$ cat config.mk
export PLATFORM = asap7
export DESIGN_NAME = contador_jk_updown
export DESIGN_NICKNAME = d
export VERILOG_FILES = /design/src/rtl/contador_jk_updown.sv
export SDC_FILE = /design/constraint.sdc
export NUM_CORES = 1
export LEC_CHECK = 0
export BUFFER_PORTS_ARGS = -buffer_cell BUFx2_ASAP7_75t_R
export CAP_MARGIN = 20
export CORE_UTILIZATION = 57
export CORNER = WC
export CTS_BUF_LIST = BUFx4_ASAP7_75t_R BUFx8_ASAP7_75t_R
export CTS_CLUSTER_SIZE = 20
export DETAILED_ROUTE_END_ITERATION = 10
export GPL_TIMING_DRIVEN = 0
export PLACE_DENSITY = 0.89
export RECOVER_POWER = 25
export SLEW_MARGIN = 20
export SYNTH_ARGS = -nofsm -noshare
export SYNTH_HDL_FRONTEND = slang
export SYNTH_SLANG_ARGS = --single-unit
$ cat constraint.sdc
# times in ps, capacitances in fF
create_clock -name clk -period 1020 [get_ports clk]
set_input_delay 51 -clock clk [delete_from_list [all_inputs] [get_ports clk]]
set_output_delay 51 -clock clk [all_outputs]
set_load 0.5 [all_outputs]
$ cat src/rtl/contador_jk_updown.sv
// ---------------------------------------------------------------------------
// contador_jk_updown
//
// 4-bit synchronous up/down modulo-MODULO counter. Alongside its own
// registered count it drives the J/K excitation a bank of four JK
// flip-flops needs to follow the same sequence on the next edge.
//
// Parameters
//   MODULO  count modulus, 2..16; the count runs 0..MODULO-1
//
// Ports
//   clk   in   rising-edge clock
//   CLR   in   asynchronous active-high clear of Q and ERR
//   EN    in   count enable
//   UP    in   direction, 1 = increment, 0 = decrement
//   LOAD  in   synchronous parallel load, overrides EN
//   D     in   [3:0] load value
//   Q     out  [3:0] registered count
//   J     out  [3:0] combinational J excitation for the next edge
//   K     out  [3:0] combinational K excitation for the next edge
//   TC    out  combinational terminal count for cascading
//   ERR   out  registered sticky out-of-range-load flag
// ---------------------------------------------------------------------------
module contador_jk_updown #(
    parameter int MODULO = 10
) (
    input  logic       clk,
    input  logic       CLR,
    input  logic       EN,
    input  logic       UP,
    input  logic       LOAD,
    input  logic [3:0] D,
    output logic [3:0] Q,
    output logic [3:0] J,
    output logic [3:0] K,
    output logic       TC,
    output logic       ERR
);

    localparam logic [3:0] MAXV    = 4'(MODULO - 1);
    localparam logic [4:0] MOD_W5  = 5'(MODULO);

    logic [3:0] q_q;
    logic [3:0] q_d;
    logic       err_q;
    logic       err_d;
    logic       d_valid;
    logic       at_max;
    logic       at_zero;

    // D is compared in 5 bits so MODULO=16 accepts every 4-bit value.
    assign d_valid = ({1'b0, D} < MOD_W5);
    assign at_max  = (q_q == MAXV);
    assign at_zero = (q_q == 4'd0);

    // Wrap is decided by explicit compares, never by 4-bit overflow, so the
    // count can never leave 0..MODULO-1.
    always_comb begin
        q_d = q_q;
        if (LOAD) begin
            q_d = d_valid ? D : 4'd0;
        end else if (EN) begin
            if (UP) begin
                q_d = at_max ? 4'd0 : (q_q + 4'd1);
            end else begin
                q_d = at_zero ? MAXV : (q_q - 4'd1);
            end
        end
    end

    assign err_d = err_q | (LOAD & ~d_valid);

    always_ff @(posedge clk or posedge CLR) begin
        if (CLR) begin
            q_q   <= 4'd0;
            err_q <= 1'b0;
        end else begin
            q_q   <= q_d;
            err_q <= err_d;
        end
    end

    // Minimal excitation: only bits that actually change get J or K, so
    // holding bits see J=K=0 and J&K is structurally zero.
    assign J   = ~q_q & q_d;
    assign K   =  q_q & ~q_d;
    assign TC  = EN & ~LOAD & ((UP & at_max) | (~UP & at_zero));
    assign Q   = q_q;
    assign ERR = err_q;

endmodule
$ cat asap7_excerpts/config.mk
# Excerpt of asap7/config.mk
# A value set with ?= is a default, which the design's own settings replace.
export DONT_USE_CELLS          = *x1p*_ASAP7* *xp*_ASAP7*
export DONT_USE_CELLS          += SDF* ICG*
export IO_PLACER_H             ?= M4
export IO_PLACER_V             ?= M5
export MIN_ROUTING_LAYER       ?= M2
export MIN_CLK_ROUTING_LAYER   ?= M4
export MAX_ROUTING_LAYER       ?= M7
$ cat asap7_excerpts/tech.lef
# Excerpt of asap7/lef/asap7_tech_1x_201209.lef
LAYER M1
  TYPE ROUTING ;
  DIRECTION VERTICAL ;
  PITCH 0.036 ;
  WIDTH 0.018 ;
END M1
LAYER M2
  TYPE ROUTING ;
  DIRECTION HORIZONTAL ;
  WIDTH 0.018 ;
  PITCH 0.045 0.036 ;
END M2
LAYER M3
  TYPE ROUTING ;
  DIRECTION VERTICAL ;
  PITCH 0.036 ;
  WIDTH 0.018 ;
END M3
LAYER M4
  TYPE ROUTING ;
  DIRECTION HORIZONTAL ;
  PITCH 0.048 ;
  WIDTH 0.024 ;
END M4
LAYER M5
  TYPE ROUTING ;
  DIRECTION VERTICAL ;
  PITCH 0.048 ;
  WIDTH 0.024 ;
END M5
LAYER M6
  TYPE ROUTING ;
  DIRECTION HORIZONTAL ;
  PITCH 0.064 ;
  WIDTH 0.032 ;
END M6
LAYER M7
  TYPE ROUTING ;
  DIRECTION VERTICAL ;
  PITCH 0.064 ;
  WIDTH 0.032 ;
  TYPE ROUTING ;
  DIRECTION VERTICAL ;
END M7
# Excerpt of asap7/lef/asap7sc7p5t_28_R_1x_220121a.lef
SITE asap7sc7p5t
  CLASS CORE ;
  SIZE 0.054 BY 0.270 ;
END asap7sc7p5t
$ cat asap7_excerpts/setRC.tcl
# Excerpt of asap7/setRC.tcl
# kohm/um and fF/um, for estimates until the routed wires are extracted.
set_layer_rc -layer M2 -resistance 4.62311E-02 -capacitance 1.84542E-01
set_layer_rc -layer M3 -resistance 3.63251E-02 -capacitance 1.53955E-01
set_layer_rc -layer M4 -resistance 2.03083E-02 -capacitance 1.89434E-01
set_layer_rc -layer M5 -resistance 1.93005E-02 -capacitance 1.71593E-01
set_layer_rc -layer M6 -resistance 1.18619E-02 -capacitance 1.76146E-01
set_layer_rc -layer M7 -resistance 1.25311E-02 -capacitance 1.47030E-01
set_wire_rc -signal -resistance 3.23151E-02 -capacitance 1.73323E-01
set_wire_rc -clock -resistance 5.13971E-02 -capacitance 1.44549E-01
$ cat asap7_excerpts/cells.lib
/* Excerpt of the cell library that the flow read, with its values unchanged. It holds, for a
   selection of cell families, the type with the most total area after synthesis of run 1. Some
   cells of the worst setup path after layout of run 1 are included. Some of that path's arcs have
   their delay table, in full. Where several tables fit an arc's edges, the slowest sets its delay;
   tables that set no delay on this path are left out. All files have the units and conditions of
   the first. Everything else is left out. */
/* asap7/lib/NLDM/asap7sc7p5t_AO_RVT_SS_nldm_211120.lib.gz */
library (asap7sc7p5t_AO_RVT_SS_nldm_211120) {
  delay_model : table_lookup;
  capacitive_load_unit (1,ff);
  leakage_power_unit : "1pW";
  time_unit : "1ps";
  voltage_unit : "1V";
  nom_temperature : 100;
  nom_voltage : 0.63;
  operating_conditions (PVT_0P63V_100C) {
    process : 1;
    temperature : 100;
    voltage : 0.63;
  }
  lu_table_template (delay_template_7x7_x1) {
    variable_1 : input_net_transition;
    variable_2 : total_output_net_capacitance;
  }
  cell (AO211x2_ASAP7_75t_R) {
    area : 0.23328;
    leakage_power () {
      value : 2513.79;
    }
    pin (Y) {
      direction : output;
      function : "(A1 * A2) + (B) + (C)";
    }
    pin (A1) {
      direction : input;
      capacitance : 0.843544;
    }
    pin (A2) {
      direction : input;
      capacitance : 0.793978;
    }
    pin (B) {
      direction : input;
      capacitance : 0.768002;
    }
    pin (C) {
      direction : input;
      capacitance : 0.807729;
    }
  }
  cell (AO32x1_ASAP7_75t_R) {
    area : 0.11664;
    pin (Y) {
      direction : output;
      function : "(A1 * A2 * A3) + (B1 * B2)";
      timing () {
        related_pin : "B2";
        timing_sense : positive_unate;
        timing_type : combinational;
        when : "(A1 * A2 * !A3 * B1)";
        cell_fall (delay_template_7x7_x1) {
          index_1 ("5, 10, 20, 40, 80, 160, 320");
          index_2 ("0.72, 1.44, 2.88, 5.76, 11.52, 23.04, 46.08");
          values ( \
            "42.9323, 48.2336, 56.9465, 72.187, 100.718, 156.754, 268.307", \
            "44.4481, 49.647, 58.4521, 73.6474, 102.145, 158.284, 269.819", \
            "47.0937, 52.4011, 61.1537, 76.3831, 104.921, 160.962, 272.519", \
            "53.621, 58.9036, 67.6824, 83.0006, 111.521, 167.487, 279.052", \
            "65.0846, 70.5443, 79.3017, 94.5786, 123.129, 179.145, 290.715", \
            "82.0286, 87.7715, 96.9908, 112.626, 141.536, 197.53, 309.071", \
            "104.2, 110.498, 120.296, 136.332, 165.185, 221.596, 333.37" \
          );
        }
      }
    }
    pin (A1) {
      direction : input;
      capacitance : 0.466978;
    }
    pin (A2) {
      direction : input;
      capacitance : 0.382854;
    }
    pin (A3) {
      direction : input;
      capacitance : 0.431154;
    }
    pin (B1) {
      direction : input;
      capacitance : 0.415392;
    }
    pin (B2) {
      direction : input;
      capacitance : 0.373094;
    }
  }
}
/* asap7/lib/NLDM/asap7sc7p5t_INVBUF_RVT_SS_nldm_220122.lib.gz */
library (asap7sc7p5t_INVBUF_RVT_SS_nldm_211120) {
  cell (BUFx6f_ASAP7_75t_R) {
    area : 0.1458;
    leakage_power () {
      value : 5657.71;
    }
    pin (Y) {
      direction : output;
      function : "A";
    }
    pin (A) {
      direction : input;
      capacitance : 1.11924;
    }
  }
}
/* asap7/lib/NLDM/asap7sc7p5t_OA_RVT_SS_nldm_211120.lib.gz */
library (asap7sc7p5t_OA_RVT_SS_nldm_211120) {
  lu_table_template (delay_template_7x7_x1) {
    variable_1 : input_net_transition;
    variable_2 : total_output_net_capacitance;
  }
  cell (OA211x2_ASAP7_75t_R) {
    area : 0.11664;
    pin (Y) {
      direction : output;
      function : "(A1 * B * C) + (A2 * B * C)";
      timing () {
        related_pin : "A2";
        timing_sense : positive_unate;
        timing_type : combinational;
        cell_fall (delay_template_7x7_x1) {
          index_1 ("5, 10, 20, 40, 80, 160, 320");
          index_2 ("1.44, 2.88, 5.76, 11.52, 23.04, 46.08, 92.16");
          values ( \
            "48.666, 54.7872, 64.5092, 80.645, 109.886, 166.202, 278.06", \
            "50.0065, 56.1222, 65.7965, 82.0525, 111.264, 167.607, 279.45", \
            "52.4528, 58.554, 68.2722, 84.5117, 113.744, 170.089, 281.951", \
            "58.2497, 64.3504, 74.0541, 90.2688, 119.549, 175.933, 287.756", \
            "70.5449, 76.6304, 86.3603, 102.518, 131.786, 188.052, 299.871", \
            "88.66, 95.2225, 105.325, 122.179, 151.641, 207.836, 319.654", \
            "113.472, 120.685, 131.54, 148.657, 179.026, 235.326, 346.927" \
          );
        }
      }
    }
    pin (A1) {
      direction : input;
      capacitance : 0.452518;
    }
    pin (A2) {
      direction : input;
      capacitance : 0.481403;
    }
    pin (B) {
      direction : input;
      capacitance : 0.364942;
    }
    pin (C) {
      direction : input;
      capacitance : 0.375156;
    }
  }
  cell (OA21x2_ASAP7_75t_R) {
    area : 0.10206;
    leakage_power () {
      value : 2495.68;
    }
    pin (Y) {
      direction : output;
      function : "(A1 * B) + (A2 * B)";
    }
    pin (A1) {
      direction : input;
      capacitance : 0.513005;
    }
    pin (A2) {
      direction : input;
      capacitance : 0.542924;
    }
    pin (B) {
      direction : input;
      capacitance : 0.531608;
    }
  }
}
/* asap7/lib/NLDM/asap7sc7p5t_SEQ_RVT_SS_nldm_220123.lib */
library (asap7sc7p5t_SEQ_RVT_SS_nldm_220123) {
  cell (DFFASRHQNx1_ASAP7_75t_R) {
    area : 0.37908;
    leakage_power () {
      value : 4004.39;
    }
    pin (QN) {
      direction : output;
      function : "IQN";
    }
    pin (CLK) {
      direction : input;
      capacitance : 0.433982;
    }
    pin (D) {
      direction : input;
      capacitance : 0.527811;
    }
    pin (RESETN) {
      direction : input;
      capacitance : 0.704025;
    }
    pin (SETN) {
      direction : input;
      capacitance : 1.02641;
    }
    ff (IQN,IQNN) {
      clear : "!SETN";
      clocked_on : "CLK";
      next_state : "!D";
      preset : "!RESETN";
    }
  }
}
/* asap7/lib/NLDM/asap7sc7p5t_SIMPLE_RVT_SS_nldm_211120.lib.gz */
library (asap7sc7p5t_SIMPLE_RVT_SS_nldm_211120) {
  lu_table_template (delay_template_7x7_x1) {
    variable_1 : input_net_transition;
    variable_2 : total_output_net_capacitance;
  }
  cell (OR3x1_ASAP7_75t_R) {
    area : 0.08748;
    pin (Y) {
      direction : output;
      function : "(A) + (B) + (C)";
      timing () {
        related_pin : "A";
        timing_sense : positive_unate;
        timing_type : combinational;
        cell_fall (delay_template_7x7_x1) {
          index_1 ("5, 10, 20, 40, 80, 160, 320");
          index_2 ("0.72, 1.44, 2.88, 5.76, 11.52, 23.04, 46.08");
          values ( \
            "40.2782, 45.7847, 54.8203, 70.3233, 98.9317, 154.837, 266.233", \
            "41.0128, 46.5391, 55.5728, 71.062, 99.6926, 155.596, 266.997", \
            "43.2267, 48.7517, 57.772, 73.2835, 101.901, 157.831, 269.216", \
            "48.7704, 54.2611, 63.2867, 78.7947, 107.433, 163.352, 274.741", \
            "58.1873, 64.1409, 73.3708, 89.0467, 117.685, 173.83, 285.179", \
            "71.2779, 77.2032, 86.6937, 102.781, 132.016, 187.896, 299.295", \
            "89.822, 96.1613, 106.068, 122.492, 151.865, 208.502, 320.693" \
          );
        }
      }
    }
    pin (A) {
      direction : input;
      capacitance : 0.549179;
    }
    pin (B) {
      direction : input;
      capacitance : 0.510903;
    }
    pin (C) {
      direction : input;
      capacitance : 0.511424;
    }
  }
}
The excerpt's cells in the synthesized netlist of run 1 --
Cells by type:
- DFFASRHQNx1 | number 5, total area 1.895 µm²
- BUFx6f | number 6, total area 0.875 µm²
- OA21x2 | number 8, total area 0.816 µm²
- AO211x2 | number 2, total area 0.467 µm²
- OA211x2 | number 3, total area 0.350 µm²
- OR3x1 | number 4, total area 0.350 µm²
- AO32x1 | number 1, total area 0.117 µm²
- other types (23) | number 52, total area 4.666 µm²
- all cells | number 81, total area 9.535 µm²

Slew, load and delay along the final worst setup path of run 1 --
With extracted wires. A load is pins plus wire; the timer also models wire resistance, so a delay can differ from the table's value at that load.
Start of the path: kind register to output, clock arrival at the launching flip-flop 65.0 ps
Arc by arc:
- DFFASRHQNx1 | timing arc CLK to QN, edges rise to fall, input wire delay 0.0 ps, input slew 18.3 ps, output load 1.18 fF, cell delay 91.2 ps
- BUFx6f | timing arc A to Y, edges fall to fall, input wire delay 0.1 ps, input slew 40.7 ps, output load 10.43 fF, cell delay 42.8 ps
- AND4x1 | timing arc A to Y, edges fall to fall, input wire delay 2.0 ps, input slew 28.0 ps, output load 0.44 fF, cell delay 26.8 ps
- AO32x1 | timing arc B2 to Y, edges fall to fall, input wire delay 0.0 ps, input slew 11.1 ps, output load 0.68 fF, cell delay 44.5 ps
- OR3x1 | timing arc A to Y, edges fall to fall, input wire delay 0.1 ps, input slew 17.9 ps, output load 2.19 fF, cell delay 52.9 ps
- OA211x2 | timing arc A2 to Y, edges fall to fall, input wire delay 0.3 ps, input slew 34.2 ps, output load 1.26 fF, cell delay 55.8 ps
- BUFx6f | timing arc A to Y, edges fall to fall, input wire delay 0.1 ps, input slew 23.1 ps, output load 0.61 fF, cell delay 27.2 ps
- BUFx2 | timing arc A to Y, edges fall to fall, input wire delay 0.0 ps, input slew 8.6 ps, output load 0.64 fF, cell delay 26.3 ps
At the end point: arrival 435.1 ps, data required time 969.0 ps, setup slack 533.9 ps

==> summary by stage, run 1 <==
Status
The flow ran to the end, and the final reports show no timing, DRC or antenna violations.

Layout
The library cells used most frequently in the layout, excluding fill and tap cells, are 22 x BUFx2_ASAP7_75t_R, 8 x OA21x2_ASAP7_75t_R, 7 x INVx1_ASAP7_75t_R. The layout-stage area growth over the synthesis result is 30.74%. The most common library cell in the layout ignoring fill and taps is BUFx2_ASAP7_75t_R. The final net count is 120.

The share of final-layout standard cells stronger than drive strength 1 is 53.64%. The final core area utilization is 81.43%. The filler cells instantiated in the layout total 81. The final antenna diode count is 0.

Timing
The maximum clock skew at final layout is 2.493 ps. The minimum period implied by the final worst setup slack is 486.1 ps. The tightest hold path in the finished design has a slack of 24.72 ps. The maximum operating frequency is 2.057 GHz. Measured against its own limit, the worst slew margin works out to 80.92%.

The count of final setup violators is 0. Setup total negative slack on the finished layout was measured at 0 ps. The final worst slack is 533.9 ps.

The number of endpoints with negative hold slack in the final report came to 0. The final max-slew violation count came to 0. The transition time at the pin with the least slew margin is 61.05 ps. Setup repair after global routing left no endpoint under its margin. In the finished design, the share of the clock period the worst path needs comes to 47.66%.

GRT
The first global-routing pass estimated 335 um of wire. The via count of the first global-routing pass is 815. Entering global routing, the biggest net connects 11 pins. Global routing used 7.178% of the available tracks. The remaining global-route overflow is 0.

Routing
Wire segments on M4 add up to 22 um in the final route. The total via count after detailed routing is 837. The top layer reached by signal wires is M5. Summed over all layers, the routed wires come to 194 um.

The detailed-route vias per instance is 6.065. The amount of wire on M3 after detailed routing is 97 um. The first TritonRoute pass finished after 2 iterations.

The initial DRC count is 24. The routed wire length per instance is 1.406 um. The length of routed wiring on M2 is 65 um.

The antenna violation net count after detailed routing is 0. The number of design rule violations left after detail routing is 0.

CTS
The H-tree depth is 1. The number of gates resized after CTS was 0. The clock tree root driver cell is BUFx4_ASAP7_75t_R. The latest clock arrival within the worst-skew pair is 65 ps. The clock tree from TritonCTS is done. The clock transition time at the flip-flop clock pins of the worst setup and hold paths is 18 ps. Counting every sink on the clock net gives 5. The maximum count of clock buffers along a single path is 2.

The number of buffers added by the clock tree synthesis step is 3.

Pwr
The leakage power summed over all cells is 144.5 nW. The total power per unit cell area is 1953 nW/um^2. The cell-internal power is 16.12 uW. IR analysis of the VDD net gives a maximum drop of 0.0006650 V. The combinational share of power is 50.9%.

Net switching is 33.20% of the power. The switching power summed over all nets is 8.082 uW. The share of total power in the clock network is 30.6%. In this run, flip-flops and latches consume 18.5% of the power.

Floorplan
The region available for standard cell placement spans 15.31 um^2. The die outline width is 6.090 um. The floorplan die height is 6.090 um.

The cell row count is 14. The initial utilization of the core area, before any placement, comes to 62.28%. The area of the die is 37.09 um^2.

The I/O pin count is 23.

Place
Once detailed placement completed, the half-perimeter wirelength came to 151.7 um. The final RePlAce weighted congestion is 0.4903. The pre-CTS worst setup slack is 608.2 ps. During placement, the flow inserted port buffers numbering 20.

Synth
The post-synthesis instance area is 9.535 um^2. The number of warnings issued by yosys is 1. After synthesis the netlist holds a flip-flop and latch count of 5. Of the total synthesized cell area, the portion taken by full adders, half adders and majority gates is 0%. After Yosys synthesis, and, or, nand and nor cells account for 29.51% of the synthesized area. In this run the mean area of a mapped cell was 0.1177 um^2. The number of unique standard cell types used by synthesis is 30. The compound-cell area share of the yosys netlist is 29.51%. After synthesis, flip-flops and latches occupy 19.88% of the total area. The xor/xnor cell area share of the yosys netlist is 3.364%. After technology mapping, the gate count stands at 81. After synthesis, the largest family of logic cells by area is simple AND/OR/NAND/NOR gates.

Worst setup path
The signal on the critical path passes through BUFx6f, AND4x1, AO32x1, OR3x1, OA211x2, BUFx6f, BUFx2. The setup path with the least slack is of type flip-flop to output pin. The worst path required time is 969 ps. The worst setup path is launched from a flip-flop. Among cell families on the critical path, the largest total delay comes from compound AO/OA/AOI/OAI gates.

The worst setup path is captured at an output pin. The combined buffer and inverter count along the critical path is 3. In this design, the stage delay of the slowest critical-path cell is 91 ps. Counting stages on the worst path, the most repeated cell is BUFx6f_ASAP7_75t_R. The worst-path cell with the longest stage delay is DFFASRHQNx1_ASAP7_75t_R. At the worst endpoint, the arrival time is 435 ps. Along the worst path, the maximum fanout reaches 9.

Run
Max-cap violations in this run came to 0.

Min path
The min-delay analysis places its worst path in the category input pin to asynchronous set/reset pin.
[stage by stage]
stage,power [mW],area [um^2],instances
after global routing,0.02516,12.47,138
after global placement,0.01671,11.98,133
after detailed placement,0.01683,11.98,133
final,0.02434,12.47,138
after floorplan,0.01406,9.710,85
after CTS,0.02429,12.47,138
[power by group through the flow]
stage	clock network, mW	registers [mW]	logic, mW
finish	0.00744	0.00451	0.0124
CTS	0.00742	0.00451	0.0124
floorplan	0	0.00454	0.00953
global placement	0	0.00456	0.0122
global route	0.00764	0.00454	0.0130
detailed placement	0	0.00457	0.0123
[flip-flops by register name (all words and copies together), names as in the netlist]
register  flops
Q             4
ERR           1
[cells in the mapped netlist, drive strengths merged]
cell / n / area share (%)
TIEHI: 1 / 0.46
NAND2: 5 / 5.2
AND5: 1 / 1.2
XNOR2: 1 / 1.7
AO32: 1 / 1.2
AND4: 4 / 4.3
NOR2: 5 / 4.6
OA21: 8 / 8.6
AO211: 2 / 4.9
OA211: 3 / 3.7
AND3: 6 / 5.7
XOR2: 1 / 1.7
DFFASRHQN: 5 / 20
AO21: 6 / 5.7
AOI21: 3 / 3.7
AND2: 2 / 1.8
INV: 11 / 6.4
OR5: 1 / 1.2
AOI211: 1 / 1.8
OR2: 2 / 1.8
OR3: 4 / 3.7
BUF: 8 / 11
[cells by family after synthesis]
family	after synthesis
buf+inv	19
simple gates	30
xor+xnor	2
flops	5
compound gates	24
other cells	1
[timing repair]
action,CTS,global route
setup buffers,0,0
hold buffers,1,0
hold endpoints to repair,2,0
[per-layer routing]
metal / track usage (%) / up-vias
M2: 15.01 / 429
M5: 2.913 / 0
M1: - / 331
M6: 0 / 0
M4: 3.070 / 14
M3: 14.14 / 63
M7: 0 / -
[tightest hold or removal path, stage by stage]
cell	delay [ps]
BUFx2_ASAP7_75t_R	23
BUFx2_ASAP7_75t_R	27
INVx1_ASAP7_75t_R	28
[cell type report]
cell class / instances / area, um^2 / area share (%)
Clock buffer: 4 / 0.4082 / 3.275
Timing Repair Buffer: 21 / 1.531 / 12.28
Multi-Input combinational cell: 56 / 5.949 / 47.72
Buffer: 8 / 1.035 / 8.304
Sequential cell: 5 / 1.895 / 15.20
Tie cell: 5 / 0.2187 / 1.754
Inverter: 11 / 0.6124 / 4.912
Tap cell: 28 / 0.8165 / 6.550
[final timing paths]
kind                                        to  slack, ps  cells after the start      startpoint
min in group clk                Q[0]$_DFF_PP0_         45                      4            D[0]
max in group asynchronous        ERR$_DFF_PP0_        976                      3             CLR
worst max register to register  Q[3]$_DFF_PP0_        669                      6  Q[1]$_DFF_PP0_
worst min register to register   ERR$_DFF_PP0_        107                      2   ERR$_DFF_PP0_
worst min-delay path            Q[0]$_DFF_PP0_         25                      3             CLR
worst max-delay path                      J[2]        534                      7  Q[0]$_DFF_PP0_
Power figures use the tool's default switching activity.
==> run 2, diff against run 1 <==
--- a/config.mk
+++ b/config.mk
@@ -7,13 +7,13 @@
 export LEC_CHECK = 0
 export BUFFER_PORTS_ARGS = -buffer_cell BUFx2_ASAP7_75t_R
 export CAP_MARGIN = 20
-export CORE_UTILIZATION = 57
+export CORE_UTILIZATION = 48
 export CORNER = WC
 export CTS_BUF_LIST = BUFx4_ASAP7_75t_R BUFx8_ASAP7_75t_R
 export CTS_CLUSTER_SIZE = 20
 export DETAILED_ROUTE_END_ITERATION = 10
 export GPL_TIMING_DRIVEN = 0
-export PLACE_DENSITY = 0.89
+export PLACE_DENSITY = 0.81
 export RECOVER_POWER = 25
 export SLEW_MARGIN = 20
 export SYNTH_ARGS = -nofsm -noshare
==> constraint.sdc (replaced) <==
# times in ps, capacitances in fF
create_clock -name clk -period 410 [get_ports clk]
set_input_delay 20.5 -clock clk [delete_from_list [all_inputs] [get_ports clk]]
set_output_delay 20.5 -clock clk [all_outputs]
set_load 0.5 [all_outputs]
==> summary by stage, run 2 (synthesized netlist as in run 1, its figures left out) <==
Status
The run finished, with violations left. The checks that failed: negative setup slack.

Floorplan
The initial core utilization is 49.85% (-12 points). The cell row count is 16 (+2). The core region area is 19.13 um^2 (+25%).

The area of the die was 41.69 um^2 (+12%). The I/O pin count is 23 (unchanged). The floorplan die height is 6.457 um (+6.0%). The die outline width is 6.457 um (+6.0%).

Timing
The final worst slack came to -21.12 ps (-555.0 ps). The total negative setup slack is -81.94 ps (-81.94 ps). The transition time at the pin with the least slew margin is 66.37 ps (+5.314 ps). The worst slew margin relative to its limit came to 79.26% (-1.7 points). The ratio of final minimum period to clock period is 105.2%. The count of final setup violators was 6 (+6). The maximum clock skew at final layout is 1.946 ps (-0.5471 ps).

The number of endpoints with negative hold slack in the final report is 0 (unchanged). The minimum period implied by the final worst setup slack is 431.1 ps. The maximum operating frequency is 2.320 GHz. Setup repair after global routing could not meet its margin everywhere. The final max-slew violation count came to 0 (unchanged).

Routing
The antenna violation net count after detailed routing is 0 (unchanged). The routed wire length per instance came to 1.421 um (+1.1%). The routed wire length was 216 um (+11%). The number of design rule violations left after detail routing was 0 (unchanged). The first-pass iteration count of the detailed router is 2 (unchanged). The detailed-route vias per instance is 5.855 (-3.5%).

The total via count after detailed routing is 890 (+6.3%). The initial DRC count is 12 (-50%).

Layout
The final core area utilization came to 70.58% (-11 points). The final antenna diode count came to 0 (unchanged). The area of all placed cells without fillers is 13.50 um^2 (+8.3%).

The final net count is 130 (+8.3%). Leaving out fill and tap cells, the most frequent cells in the layout are 25 x BUFx2_ASAP7_75t_R, 8 x OA21x2_ASAP7_75t_R, 7 x INVx1_ASAP7_75t_R, 7 x BUFx3_ASAP7_75t_R, 6 x BUFx6f_ASAP7_75t_R. The library cell used most frequently in the layout, excluding fill and tap cells, is BUFx2_ASAP7_75t_R. The final-layout fill cell count was 113 (+40%). The share of final-layout standard cells stronger than drive strength 1 is 58.33% (+4.7 points). Relative to the synthesized area, the layout overhead comes to 41.60%. The flip-flop count of the largest register after layout was 4 (unchanged). The number of standard cells in the layout, taps in and fillers out was 152 (+10%).

CTS
The clock transition time at the flip-flop clock pins of the worst setup and hold paths is 16 ps (-2 ps). TritonCTS built the clock tree. The H-tree depth is 1 (unchanged).

The number of sinks handled by clock tree synthesis was 5 (unchanged). The maximum count of clock buffers along a single path is 2 (unchanged). The clock tree root driver cell is BUFx4_ASAP7_75t_R. The number of buffers added by the clock tree synthesis step came to 3 (unchanged).

The latest clock arrival within the worst-skew pair is 64 ps (about the same).

Worst setup path
The most critical setup path has its startpoint at Q[0]$_DFF_PP0_. The worst endpoint data arrival time is 411 ps (-24 ps). The dominant cell type by count on the critical path is BUFx6f_ASAP7_75t_R.

The longest individual stage delay on the worst path is 91 ps (about the same). The worst setup path is of the flip-flop to output pin kind. The critical path endpoint category is an output pin. The largest individual stage delay along the critical path comes from the cell DFFASRHQNx1_ASAP7_75t_R.

The sort of element at the start of the critical path is a flip-flop. Traced cell by cell, the critical path runs through BUFx6f, BUFx6f, XNOR2x2, OA211x2, NOR2x2, NAND2x2, AND2x2, BUFx3. The maximum fanout along the worst path is 7 (-2).

The launch point of the worst reg-to-reg path is Q[0]$_DFF_PP0_. The worst path required time is 390 ps (-579 ps).

Run
The total of max-cap violations is 0 (unchanged).

GRT
The via count of the first global-routing pass came to 852 (+4.5%). The global router's overall resource usage is 6.782% (-0.40 points). The remaining global-route overflow is 0 (unchanged). The maximum number of pins on one net before global-route repair is 11 (unchanged). The global-route wire length before repair is 361 um (+7.8%).

Pwr
The overall power consumption was 64.36 uW (+160%). The total power per unit cell area is 4767 nW/um^2 (+140%). The leakage power summed over all cells is 160.1 nW (+11%). The worst vdd rail ir drop was 0.001584 V (+140%).

Min path
The hold path startpoint is D[0]. The path class of the tightest hold or removal check is input pin to flip-flop.

Place
The count of input and output buffers came to 20 (unchanged). The detailed placer's ending HPWL is 156.3 um (+3.0%). The cell area reported after detailed placement was 12.10 um^2 (+0.97%). The placed cell count is 137 (+3.0%). The final RePlAce weighted congestion was 0.4801 (-2.1%).
run 2: final timing paths:
check / end / slack (ps) / cells past startpoint
min reg2reg: ERR$_DFF_PP0_ / 109 / 2
max reg2reg: Q[1]$_DFF_PP0_ / 44 / 8
max in group asynchronous: Q[3]$_DFF_PP0_ / 367 / 4
max: J[1] / -21 / 8
min: Q[0]$_DFF_PP0_ / 17 / 4
min in group asynchronous: Q[2]$_DFF_PP0_ / 24 / 4
run 2: layout make-up:
type	count	area (um^2)	area share, %
clock buffer	4	0.4082	3.024
tie	5	0.2187	1.620
buffer	7	0.9185	6.803
tap	32	0.9331	6.911
timing repair buffer	32	2.508	18.57
inverter	11	0.6124	4.536
sequential	5	1.895	14.04
multi-input combinational	56	6.007	44.49
run 2: critical path, delay by kind of cell, from the launching register on:
kind / cells / cell delay [ps]
flip-flops: 1 / 91
AND/OR/NAND/NOR: 3 / 68
buffers and inverters: 3 / 94
XOR/XNOR: 1 / 38
AO/OA/AOI/OAI: 1 / 53
run 2: report_power, final:
part / internal, mW / total [mW] / leakage, nW / switching (mW)
registers: 0.0105 / 0.0112 / 12.1 / 0.000757
logic: 0.0193 / 0.0349 / 141 / 0.0155
clock network: 0.0135 / 0.0182 / 6.60 / 0.00466
total: 0.0433 / 0.0644 / 160 / 0.0209
run 2: repair_timing:
item / in CTS / in global routing
gates resized for setup: 8 / 3
pin swaps: 8 / 5
endpoints found under the hold margin: 5 / 0
endpoints found under the setup margin: 5 / 6
setup buffers: 8 / 2
hold buffers: 2 / 0
run 2: metal layers:
layer | vias up | wire (um) | track usage [%]
M1 | 351 | - | -
M2 | 457 | 71 | 13.55
M3 | 65 | 109 | 13.78
M4 | 17 | 21 | 1.400
M5 | 0 | 13 | 4.508
M6 | 0 | 0 | 0
M7 | - | 0 | 0
run 2: through the flow:
| stage | hold slack, ps | worst slack, ps |
|---|---|---|
| after global placement | 36.86 | 27.34 |
| after detailed placement | 38.60 | 25.16 |
| after floorplan | 7.995 | 64.28 |
| final | 16.53 | -21.12 |
| after CTS | 15.34 | -21.41 |
| after global routing | 17.23 | -31.43 |
==> run 3, diff against run 2 <==
--- a/config.mk
+++ b/config.mk
@@ -5,11 +5,13 @@
 export SDC_FILE = /design/constraint.sdc
 export NUM_CORES = 1
 export LEC_CHECK = 0
+export ABC_AREA = 1
 export BUFFER_PORTS_ARGS = -buffer_cell BUFx2_ASAP7_75t_R
 export CAP_MARGIN = 20
-export CORE_UTILIZATION = 48
+export CORE_UTILIZATION = 49
 export CORNER = WC
 export CTS_BUF_LIST = BUFx4_ASAP7_75t_R BUFx8_ASAP7_75t_R
+export CTS_CLUSTER_DIAMETER = 50
 export CTS_CLUSTER_SIZE = 20
 export DETAILED_ROUTE_END_ITERATION = 10
 export GPL_TIMING_DRIVEN = 0
==> summary by stage, run 3 <==
Status
The run finished, with violations left. The checks that failed: negative setup slack.

Worst setup path
The worst flop-to-flop path endpoint is Q[1]$_DFF_PP0_. The signal on the critical path passes through BUFx12, NAND2x2, AND2x2, OA21x2, INVx2, AOI21x1, INVx1, AOI21x1, BUFx3. The maximum fanout along the worst path is 7 (unchanged).

The depth of the most critical reg-to-reg path is 9 (+1). The register-to-register path setup slack was 29 ps (-15 ps). The dominant cell type by count on the critical path is AOI21x1_ASAP7_75t_R.

The combined buffer and inverter count along the critical path is 4 (+1). The longest individual stage delay on the worst path is 92 ps (about the same). The worst path required time was 390 ps (about the same). The worst-path cell with the longest stage delay is DFFASRHQNx1_ASAP7_75t_R. The worst setup path is launched from a flip-flop. The launch point of the worst reg-to-reg path is Q[1]$_DFF_PP0_.

The worst endpoint data arrival time is 408 ps (-2 ps). The critical path endpoint category is an output pin. By startpoint and endpoint, the worst setup path is classified as flip-flop to output pin. The critical path's top delay family is buffers and inverters.

Place
The count of input and output buffers is 19 (-5.0%). The detailed placer's ending HPWL is 167 um (+6.8%). The pre-CTS worst setup slack is 45.00 ps (+19.84 ps). The final RePlAce weighted congestion is 0.4972 (+3.6%).

GRT
The remaining global-route overflow is 0 (unchanged). The global router's overall resource usage came to 6.541% (-0.24 points). The maximum number of pins on one net before global-route repair is 9 (-2).

The global-route wire length before repair is 376 um (+4.2%). The via count of the first global-routing pass is 919 (+7.9%).

Pwr
The worst vdd rail ir drop is 0.001651 V (+4.2%). The leakage power summed over all cells is 179.2 nW (+12%). The total power per unit cell area was 4561 nW/um^2 (-4.3%).

Layout
The final net count is 149 (+15%). The layout-stage area growth over the synthesis result is 40.21%. The most common library cell in the layout ignoring fill and taps is BUFx2_ASAP7_75t_R. The final antenna diode count came to 0 (unchanged). The share of final-layout standard cells stronger than drive strength 1 was 46.04% (-12 points). The final-layout fill cell count was 121 (+7.1%). In the layout the commonest cells are 26 x BUFx2_ASAP7_75t_R, 14 x INVx1_ASAP7_75t_R, 13 x AOI21x1_ASAP7_75t_R. The flip-flop count of the largest register after layout is 4 (unchanged).

Routing
The routed wire length per instance was 1.347 um (-5.2%). The first-pass iteration count of the detailed router is 2 (unchanged). The total via count after detailed routing is 930 (+4.5%). The initial DRC count came to 24 (+12). The antenna violation net count after detailed routing is 0 (unchanged). The routed wire length is 233 um (+7.9%).

The detailed-route vias per instance is 5.376 (-8.2%). The number of design rule violations left after detail routing was 0 (unchanged).

Synth
The proportion of register bits with asynchronous set or reset after synthesis is 100.0% (unchanged). After synthesis, the cell types taking the most area are DFFASRHQNx1_ASAP7_75t_R 17%, AOI21x1_ASAP7_75t_R 14%, OAI21x1_ASAP7_75t_R 11%. The average instance area after synthesis is 0.1153 um^2 (-2.1%).

Ranked by instance count, the synthesized netlist is headed by 16 x INVx1_ASAP7_75t_R, 13 x AOI21x1_ASAP7_75t_R, 10 x OAI21x1_ASAP7_75t_R. The area fraction of the dominant cell type after synthesis came to 17.31% (-2.6 points). The number of storage elements in the synthesis netlist is 5 (unchanged). Summed over all instances, the cell type with the most area after synthesis is DFFASRHQNx1_ASAP7_75t_R. Among all flip-flop cells after synthesis, the most frequent one is DFFASRHQNx1_ASAP7_75t_R.

The gate count of the mapped netlist is 95 (+17%). The sequential area share after synthesis is 17.31% (-2.6 points). The number of unique standard cell types used by synthesis is 24 (-20%). The most used standard cell by instance count after synthesis is INVx1_ASAP7_75t_R.

The number of warnings issued by yosys is 1 (unchanged). The post-synthesis instance area is 10.95 um^2 (+15%).

Timing
The maximum clock skew at final layout is 0.8290 ps (-1.117 ps). The maximum operating frequency is 2.331 GHz (+0.51%). The final max-slew violation count is 0 (unchanged). The count of final setup violators was 7 (+1).

The minimum period implied by the final worst setup slack came to 428.9 ps (-2.176 ps). The number of endpoints with negative hold slack in the final report is 0 (unchanged). The smallest hold slack is 2.519 ps (-14.01 ps).

The worst slew margin relative to its limit is 75.34% (-3.9 points). The final worst slack came to -18.94 ps (+2.176 ps). The ratio of final minimum period to clock period is 104.6% (-0.53 points). Setup repair after global routing could not meet its margin everywhere. The transition time at the pin with the least slew margin was 78.92 ps (+12.55 ps).

Floorplan
The I/O pin count was 23 (unchanged). The floorplan die height is 6.727 um (+4.2%). The core region area came to 21.56 um^2 (+13%).

The cell row count was 17 (+1). The die outline width is 6.727 um (+4.2%). The area of the die is 45.25 um^2 (+8.5%).

The initial core utilization is 50.78% (+0.93 points).

CTS
The maximum count of clock buffers along a single path came to 2 (unchanged). TritonCTS built the clock tree. The tree is rooted in a BUFx4_ASAP7_75t_R. The number of sinks handled by clock tree synthesis is 5 (unchanged). The latest clock arrival within the worst-skew pair came to 64 ps (about the same). The number of buffers added by the clock tree synthesis step was 3 (unchanged). The clock transition time at the flip-flop clock pins of the worst setup and hold paths is 17 ps (about the same). The H-tree depth is 1 (unchanged).

Min path
The hold path startpoint is LOAD. The worst hold path cell count is 2 (-2). The endpoint of the worst hold path is ERR$_DFF_PP0_. The type of the most critical hold path is input pin to flip-flop.

Run
The total of max-cap violations is 0 (unchanged).
[run 3: cell type report]
cell class	count	area, um^2	share of cell area [%]
plain buffers	7	1.283	8.357
repair buffers	36	2.858	18.61
tie cells	5	0.2187	1.425
flip-flops and latches	5	1.895	12.35
multi-input cells	61	6.619	43.12
clock buffers	4	0.4082	2.659
well taps	34	0.9914	6.458
inverters	21	1.079	7.028
[run 3: what timing repair did]
item	in CTS	in global routing
setup buffers	9	5
setup endpoints to repair	6	8
resized for setup	9	4
hold endpoints to repair	6	0
hold buffers	3	0
pin swaps	11	11
[run 3: worst register-to-register path, stage delays in order (launching register included)]
cell and delay (ps):
DFFASRHQNx1_ASAP7_75t_R 92, BUFx12_ASAP7_75t_R 51, NAND2x2_ASAP7_75t_R 27, BUFx6f_ASAP7_75t_R 28, NOR3x1_ASAP7_75t_R 18, OAI21x1_ASAP7_75t_R 24, AOI21x1_ASAP7_75t_R 18, OAI21x1_ASAP7_75t_R 33
BUFx2_ASAP7_75t_R 37, BUFx2_ASAP7_75t_R 24
[run 3: layer usage]
metal / track usage (%) / wire, um / up-vias
M1: - / - / 375
M2: 12.99 / 74 / 487
M3: 13.85 / 127 / 52
M4: 2.041 / 17 / 16
M5: 2.886 / 13 / 0
M6: 0 / 0 / 0
M7: 0 / 0 / -
[run 3: worst max path at each step]
stage / depth (start not counted) / to / startpoint / slack, ps
floorplan: 8 / Q[2]$_DFF_PP0_ / Q[0]$_DFF_PP0_ / 71
global placement: 9 / J[2] / Q[0]$_DFF_PP0_ / 50
detailed placement: 9 / J[2] / Q[0]$_DFF_PP0_ / 45
CTS: 9 / K[3] / Q[0]$_DFF_PP0_ / -17
global route: 9 / J[2] / Q[1]$_DFF_PP0_ / -30
finish: 9 / J[2] / Q[1]$_DFF_PP0_ / -19
[run 3: cell families after synthesis]
group	synth area share (%)
compound gates	29.43
other cells	0.3995
buf+inv	21.84
flops	17.31
simple gates	31.03
[run 3: power breakdown]
group	leakage [nW]	total, mW	switching, mW	internal, mW
combinational	160	0.0411	0.0207	0.0203
sequential	12.1	0.0106	0.000519	0.0101
clock	6.60	0.0183	0.00471	0.0135
[run 3: through the flow]
step	setup TNS (ps)	area, um^2	std cells	power, mW	utilization [%]
2_1_floorplan	0	11.12	99	0.03912	-
5_1_grt	-168.4	15.35	173	0.07266	71.20
3_5_place_dp	0	13.50	152	0.04557	62.61
3_3_place_gp	0	13.50	152	0.04513	62.61
6_report	-76.66	15.35	173	0.07002	71.20
4_1_cts	-53.77	14.84	168	0.06727	68.83
